File: src/rtl/alu_issue_ctrl_if.sv
// Instruction handshake plus operand/result bus between the issue controller and the ALU.
// The controller takes the slave view; the environment (ALU and instruction source) the master.
interface alu_issue_ctrl_if #(
  parameter int unsigned W = 16
);
  logic         instr_valid;
  logic         instr_ready;
  logic [W-1:0] instr;
  logic [W-1:0] alu_a;
  logic [W-1:0] alu_b;
  logic         alu_cin;
  logic [3:0]   alu_sel;
  logic [W-1:0] alu_res;
  logic [W-1:0] alu_res_hi;
  logic         alu_cout;
  logic         alu_ovf;

  modport slave (
    input  instr_valid, instr, alu_res, alu_res_hi, alu_cout, alu_ovf,
    output instr_ready, alu_a, alu_b, alu_cin, alu_sel
  );

  modport master (
    output instr_valid, instr, alu_res, alu_res_hi, alu_cout, alu_ovf,
    input  instr_ready, alu_a, alu_b, alu_cin, alu_sel
  );
endinterface

File: src/rtl/alu_issue_ctrl.sv
// Serial issue controller for a 16-bit combinational ALU: accepts one instruction, reads its
// operands from an 8x16 register file, presents them to the ALU and writes the result(s) back.
module alu_issue_ctrl #(
  parameter int unsigned NREGS = 8,
  parameter int unsigned W     = 16
) (
  input  logic            clk,
  input  logic            rst_n,
  alu_issue_ctrl_if.slave bus,
  output logic            done,
  output logic [3:0]      flags,
  input  logic [2:0]      dbg_addr,
  output logic [W-1:0]    dbg_data
);

  localparam logic [1:0] StIdle = 2'd0;
  localparam logic [1:0] StRead = 2'd1;
  localparam logic [1:0] StExec = 2'd2;
  localparam logic [1:0] StWbHi = 2'd3;

  localparam logic [3:0] OpAdd = 4'd0;
  localparam logic [3:0] OpMul = 4'd1;
  localparam logic [3:0] OpDiv = 4'd2;
  localparam logic [3:0] OpNot = 4'd6;
  localparam logic [3:0] OpAdc = 4'd7;

  logic [1:0]   r_state;
  logic [W-1:0] r_instr;
  logic [W-1:0] r_regs [NREGS];
  logic [W-1:0] r_alu_a;
  logic [W-1:0] r_alu_b;
  logic         r_alu_cin;
  logic [3:0]   r_alu_sel;
  logic         r_done;
  logic         r_carry;
  logic         r_ovf;
  logic         r_div_zero;
  logic         r_illegal;

  logic [3:0]   w_op;
  logic [2:0]   w_rd;
  logic [2:0]   w_rd_hi;
  logic [2:0]   w_rs1;
  logic [2:0]   w_rs2;
  logic         w_illegal_op;
  logic         w_div_by_zero;
  logic         w_needs_hi;
  logic [3:0]   w_sel;
  logic         w_rf_we;
  logic [2:0]   w_rf_addr;
  logic [W-1:0] w_rf_data;
  logic         w_unused_instr;

  assign w_op           = r_instr[15:12];
  assign w_rd           = r_instr[11:9];
  assign w_rs1          = r_instr[8:6];
  assign w_rs2          = r_instr[5:3];
  assign w_rd_hi        = w_rd + 3'd1;
  assign w_unused_instr = ^r_instr[2:0];

  assign w_illegal_op  = w_op[3];
  assign w_div_by_zero = (r_alu_b == '0);
  assign w_needs_hi    = (w_op == OpMul) || ((w_op == OpDiv) && !w_div_by_zero);
  // ADC runs on the adder (select 0); opcodes 0..6 map straight onto the ALU select.
  assign w_sel         = (w_illegal_op || (w_op == OpAdc)) ? OpAdd : w_op;

  always_comb begin
    w_rf_we   = 1'b0;
    w_rf_addr = w_rd;
    w_rf_data = bus.alu_res;
    case (r_state)
      StExec: begin
        w_rf_we = 1'b1;
        // Division by zero writes all ones regardless of what the ALU returns.
        if ((w_op == OpDiv) && w_div_by_zero) begin
          w_rf_data = '1;
        end
      end
      StWbHi: begin
        w_rf_we   = 1'b1;
        w_rf_addr = w_rd_hi;
        w_rf_data = bus.alu_res_hi;
      end
      default: ;
    endcase
  end

  always_ff @(posedge clk) begin
    if (!rst_n) begin
      for (int i = 0; i < NREGS; i++) begin
        r_regs[i] <= '0;
      end
    end else if (w_rf_we) begin
      r_regs[w_rf_addr] <= w_rf_data;
    end
  end

  always_ff @(posedge clk) begin
    if (!rst_n) begin
      r_state    <= StIdle;
      r_instr    <= '0;
      r_alu_a    <= '0;
      r_alu_b    <= '0;
      r_alu_cin  <= 1'b0;
      r_alu_sel  <= 4'd0;
      r_done     <= 1'b0;
      r_carry    <= 1'b0;
      r_ovf      <= 1'b0;
      r_div_zero <= 1'b0;
      r_illegal  <= 1'b0;
    end else begin
      r_done <= 1'b0;
      case (r_state)
        StIdle: begin
          if (bus.instr_valid) begin
            r_instr <= bus.instr;
            r_state <= StRead;
          end
        end

        StRead: begin
          r_alu_a   <= r_regs[w_rs1];
          r_alu_b   <= r_regs[w_rs2];
          r_alu_sel <= w_sel;
          r_alu_cin <= (w_op == OpAdc) && r_carry;
          if (w_illegal_op) begin
            r_illegal <= 1'b1;
            r_done    <= 1'b1;
            r_state   <= StIdle;
          end else begin
            r_state <= StExec;
          end
        end

        StExec: begin
          case (w_op)
            OpAdd, OpAdc: begin
              r_carry    <= bus.alu_cout;
              r_ovf      <= bus.alu_ovf;
              r_div_zero <= 1'b0;
              r_illegal  <= 1'b0;
            end
            OpMul: ;
            OpDiv: begin
              if (w_div_by_zero) begin
                r_div_zero <= 1'b1;
                r_illegal  <= 1'b0;
              end
            end
            default: begin
              r_div_zero <= 1'b0;
              r_illegal  <= 1'b0;
            end
          endcase
          if (w_needs_hi) begin
            r_state <= StWbHi;
          end else begin
            r_done  <= 1'b1;
            r_state <= StIdle;
          end
        end

        StWbHi: begin
          r_div_zero <= 1'b0;
          r_illegal  <= 1'b0;
          r_done     <= 1'b1;
          r_state    <= StIdle;
        end

        default: r_state <= StIdle;
      endcase
    end
  end

  assign bus.instr_ready = (r_state == StIdle);
  assign bus.alu_a       = r_alu_a;
  assign bus.alu_b       = r_alu_b;
  assign bus.alu_cin     = r_alu_cin;
  assign bus.alu_sel     = r_alu_sel;

  assign done     = r_done;
  assign flags    = {r_illegal, r_div_zero, r_ovf, r_carry};
  assign dbg_data = r_regs[dbg_addr];

endmodule
File: src/flat_wrapper.sv
// flat-port wrapper written by rule: the top's interface ports become plain ports
module alu_issue_ctrl_flat 
#(
  parameter int unsigned NREGS = 8,
  parameter int unsigned W     = 16
)
  (clk, rst_n, done, flags, dbg_addr, dbg_data, bus_instr_valid, bus_instr, bus_alu_res, bus_alu_res_hi, bus_alu_cout, bus_alu_ovf, bus_instr_ready, bus_alu_a, bus_alu_b, bus_alu_cin, bus_alu_sel);
  alu_issue_ctrl_if #(.W(W)) bus_i ();
  input  logic clk;
  input  logic rst_n;
  output logic done;
  output logic [3:0] flags;
  input  logic [2:0] dbg_addr;
  output logic [W-1:0] dbg_data;
  input wire logic [$bits(bus_i.instr_valid)-1:0] bus_instr_valid;
  input wire logic [$bits(bus_i.instr)-1:0] bus_instr;
  input wire logic [$bits(bus_i.alu_res)-1:0] bus_alu_res;
  input wire logic [$bits(bus_i.alu_res_hi)-1:0] bus_alu_res_hi;
  input wire logic [$bits(bus_i.alu_cout)-1:0] bus_alu_cout;
  input wire logic [$bits(bus_i.alu_ovf)-1:0] bus_alu_ovf;
  output wire logic [$bits(bus_i.instr_ready)-1:0] bus_instr_ready;
  output wire logic [$bits(bus_i.alu_a)-1:0] bus_alu_a;
  output wire logic [$bits(bus_i.alu_b)-1:0] bus_alu_b;
  output wire logic [$bits(bus_i.alu_cin)-1:0] bus_alu_cin;
  output wire logic [$bits(bus_i.alu_sel)-1:0] bus_alu_sel;
  assign bus_i.instr_valid = bus_instr_valid;
  assign bus_i.instr = bus_instr;
  assign bus_i.alu_res = bus_alu_res;
  assign bus_i.alu_res_hi = bus_alu_res_hi;
  assign bus_i.alu_cout = bus_alu_cout;
  assign bus_i.alu_ovf = bus_alu_ovf;
  assign bus_instr_ready = bus_i.instr_ready;
  assign bus_alu_a = bus_i.alu_a;
  assign bus_alu_b = bus_i.alu_b;
  assign bus_alu_cin = bus_i.alu_cin;
  assign bus_alu_sel = bus_i.alu_sel;
  alu_issue_ctrl #(.NREGS(NREGS), .W(W)) u_core (.clk(clk), .rst_n(rst_n), .bus(bus_i), .done(done), .flags(flags), .dbg_addr(dbg_addr), .dbg_data(dbg_data));
endmodule
File: config.mk
export PLATFORM = asap7
export DESIGN_NAME = alu_issue_ctrl_flat
export DESIGN_NICKNAME = d
export VERILOG_FILES = /design/src/rtl/alu_issue_ctrl_if.sv /design/src/rtl/alu_issue_ctrl.sv /design/src/flat_wrapper.sv
export SDC_FILE = /design/constraint.sdc
export NUM_CORES = 1
export LEC_CHECK = 0
export BUFFER_PORTS_ARGS = -buffer_cell BUFx2_ASAP7_75t_R
export CAP_MARGIN = 20
export CORE_ASPECT_RATIO = 0.75
export CORE_MARGIN = 1.5
export CORE_UTILIZATION = 33
export CORNER = BC
export CTS_BUF_LIST = BUFx8_ASAP7_75t_R
export DETAILED_ROUTE_END_ITERATION = 12
export SETUP_SLACK_MARGIN = 15.0
export SLEW_MARGIN = 10
export SYNTH_ARGS = -nofsm -noshare
export SYNTH_HDL_FRONTEND = slang
export SYNTH_SLANG_ARGS = --single-unit
File: constraint.sdc
# times in ps, capacitances in fF
create_clock -name clk -period 390 [get_ports clk]
set_clock_uncertainty 20 [all_clocks]
set_input_delay 39 -clock clk [delete_from_list [all_inputs] [get_ports clk]]
set_output_delay 39 -clock clk [all_outputs]
set_load 0.5 [all_outputs]
==> parameters.txt <==
Parameter                              Value

Die
  Placeable core area    493 sq um
  Vertical die dimension    22.3 um
  Placement row count    71
  Die extent in x    28.8 um
  Overall die area    642 sq um
  Number of top-level pins    115
  Initial standard-cell utilization of the core    33.3%

Clocking
  Post-cts gate resize count    0
  Inserted Clock Buffers    17
  Clk slew on worst S/H paths    15 ps
  Later-pin clock latency in the skew report    56 ps
  Post-CTS setup buffers    0
  Hold bufs inserted after CTS    31
  CTS tree    done
  Number of H-tree levels    4
  Clock Sink Count    184
  CTS Root Buffer Type    BUFx8_ASAP7_75t_R
  Clock Tree Buf Depth    2

Route
  Total detailed-routing wirelength    4970 um
  Antenna-violating nets left    0
  Vias per inst    8.21
  Via count    13.8k
  Number of detailed-route iterations in the first pass    4
  Routed wire per std cell    2.95 um
  Initial DRC Count    438
  # DRC    0

Worst setup path
  CP startpoint kind    input pin
  CP Cell Sequence    BUFx2, INVx1, OA211x2, AO21x1, OA21x2, BUFx2
  Most frequent CP cell    BUFx2_ASAP7_75t_R
  Kind of cell adding the most delay to the critical path    buffers and inverters
  Critical path class    in -> out
  Data arrival time of the critical path    245 ps
  Worst endpoint required time    331 ps
  Maximum fanout along the worst path    21
  Buf/Inv on CP    3
  CP endpoint kind    output pin
  Crit path largest cell delay    60 ps
  Highest-delay cell along the critical path    INVx1_ASAP7_75t_R

STA
  Minimum clock period    304 ps
  Share of the cycle needed by the critical path after routing    78.0%
  Setup repair after global routing missed its margin    false
  Total negative setup slack    0 ps
  Highest attainable clock frequency    3290 MHz
  Worst-margin pin slew    268 ps
  Setup-failing EPs final    0
  Hold Fails Final Rpt    0
  Post-route setup slack    85.7 ps
  Relative max-transition margin    16.1%
  Number of pins with negative max-slew slack in the final report    0

Yosys
  Main synth FF type    DFFHQNx1_ASAP7_75t_R
  Sequential element share of the synthesized area    32.7%
  Netlist area before placement    164 sq um
  Mapped Nets    1,491
  Share of synthesized registers carrying an async set or reset    0%
  Count of distinct cell types in the synthesized netlist    36
  Number of warnings reported in the yosys synthesis log    1
  Synthesized flop and latch total    184
  Cells after synthesis    1,435
  Mean Syn Cell Area    0.114 sq um

Power and ir drop
  Pwr/cell area    9200 mW/mm^2
  Highest ir drop seen on vdd    3.18 mV
  Power after layout    0.00163 W
  Static leakage    128 nW

Layout
  Total number of nets in the final design    1,551
  Fraction of final layout cells with drive strength greater than 1    36.0%
  Combined flip-flop and latch cell area    53.7 sq um
  Post-route cell area    177 sq um
  Most frequent standard cell in the layout excluding fill and tap cells    OA211x2_ASAP7_75t_R
  Antenna Diode Count    0
  Area of combinational cells with multiple inputs    92.7 sq um
  Commonest cells after routing, fill and taps aside    OA211x2_ASAP7_75t_R (193), NAND2x1_ASAP7_75t_R (188), DFFHQNx1_ASAP7_75t_R (182)
  Area growth from synthesis to layout    7.87%
  Fill cell total of the finished layout    2,402

Global routing
  Wire length of the first global-routing pass    6980 um
  Pin count of the biggest net entering global routing    115
  Number of global-route vias before repair    11.4k
  Total GRT Usage    8.93%
  Residual overflow from global routing    0

Place
  Placed wire-length estimate    3230 um
  DP Area    170 sq um
  Post-Place Setup Slack    92.9 ps
  Number of buffer cells added on primary ports    110
  Routability congestion estimate    0.580

Run
  Max Cap Violations    0

Worst hold path
  Type of the most critical hold path    in -> reg

Outcome
  Result of the run    finished, final reports clean
final cells by class:
cell class | instances | area share, %
multi-input combinational | 948 | 52.3
sequential | 184 | 30.3
tap | 178 | 2.93
clock inverter | 13 | 1.00
timing repair buffer | 160 | 7.05
inverter | 183 | 4.55
tie | 1 | 0.0247
clock buffer | 18 | 1.78
through the flow:
step / util (%) / instances / hold WS [ps]
after floorplan: - / 1435 / 22.9
after detailed placement: 34.5 / 1623 / 25.9
after global routing: 35.9 / 1685 / 3.50
after global placement: 34.5 / 1622 / 25.8
after CTS: 35.9 / 1685 / 4.74
final: 35.9 / 1685 / 6.15
synth_stat cells (3+ instances only):
| master | n | area [sq um] |
|---|---|---|
| AND2x2_ASAP7_75t_R | 15 | 1.31 |
| AND3x1_ASAP7_75t_R | 165 | 14.4 |
| AND5x2_ASAP7_75t_R | 3 | 0.875 |
| AO21x1_ASAP7_75t_R | 137 | 12.0 |
| AO21x2_ASAP7_75t_R | 88 | 8.98 |
| AOI211x1_ASAP7_75t_R | 3 | 0.525 |
| AOI21x1_ASAP7_75t_R | 3 | 0.350 |
| BUFx2_ASAP7_75t_R | 96 | 7.00 |
| BUFx3_ASAP7_75t_R | 12 | 1.05 |
| BUFx6f_ASAP7_75t_R | 9 | 1.31 |
| DFFHQNx1_ASAP7_75t_R | 184 | 53.7 |
| INVx1_ASAP7_75t_R | 181 | 7.92 |
| NAND2x1_ASAP7_75t_R | 188 | 16.4 |
| NOR2x1_ASAP7_75t_R | 23 | 2.01 |
| OA211x2_ASAP7_75t_R | 193 | 22.5 |
| OA21x2_ASAP7_75t_R | 18 | 1.84 |
| OR2x2_ASAP7_75t_R | 17 | 1.49 |
| OR3x1_ASAP7_75t_R | 38 | 3.32 |
| OR3x2_ASAP7_75t_R | 6 | 0.612 |
| OR4x1_ASAP7_75t_R | 35 | 3.57 |
worst reg2reg max path, stage delays in order (launching register included):
cell	delay, ps
DFFHQNx1_ASAP7_75t_R	79
INVx3_ASAP7_75t_R	22
OR3x2_ASAP7_75t_R	34
AOI211x1_ASAP7_75t_R	72
AO21x2_ASAP7_75t_R	40
state kept, by name (all words and copies together), names as in the netlist:
register and flops:
u_core.r_ovf 1, u_core.r_illegal 1, u_core.bus.alu_sel 3, u_core.bus.alu_b 16, u_core.r_state 2, u_core.r_div_zero 1
u_core.bus.alu_a 16, u_core.r_carry 1, u_core.r_instr 13, u_core.bus.alu_cin 1, u_core.r_regs 128, u_core.done 1
cells by family (layout without fill, tap and decap cells):
group / after synthesis / after routing / share of synthesized area, %
buffers and inverters: 302 / 374 / 10.8
AO/OA/AOI/OAI: 449 / 449 / 28.8
flip-flops: 184 / 184 / 32.7
other: 1 / 1 / 0.0266
XOR/XNOR: 1 / 1 / 0.107
AND/OR/NAND/NOR: 498 / 498 / 27.5
where the power goes:
group / internal [W] / total [W] / switching, W
clock: 0.000230 / 0.000519 / 0.000289
sequential: 0.000737 / 0.000764 / 0.0000274
combinational: 0.000155 / 0.000345 / 0.000190
total: 0.00112 / 0.00163 / 0.000506
final timing paths:
check,slack [ps],endpoint,from,depth (start not counted)
setup / recovery,86,dbg_data[5],dbg_addr[0],6
hold / removal,6,u_core.bus.alu_cin,rst_n,4
setup reg to reg,112,u_core.r_regs[2][13],u_core.r_state[0],4
hold reg to reg,27,u_core.bus.alu_cin,u_core.bus.alu_cin,2
routing by layer:
layer	GRT usage [%]	up-vias	routed length (um)	part of all wire [%]
M1	-	5082	-	-
M4	2.67	95	545	11
M6	0	0	0	0
M3	16.2	1034	2190	44
M2	23.1	7618	2150	43
M5	1.56	0	84	1.7
M7	0	-	0	0
Power figures use the tool's default switching activity.
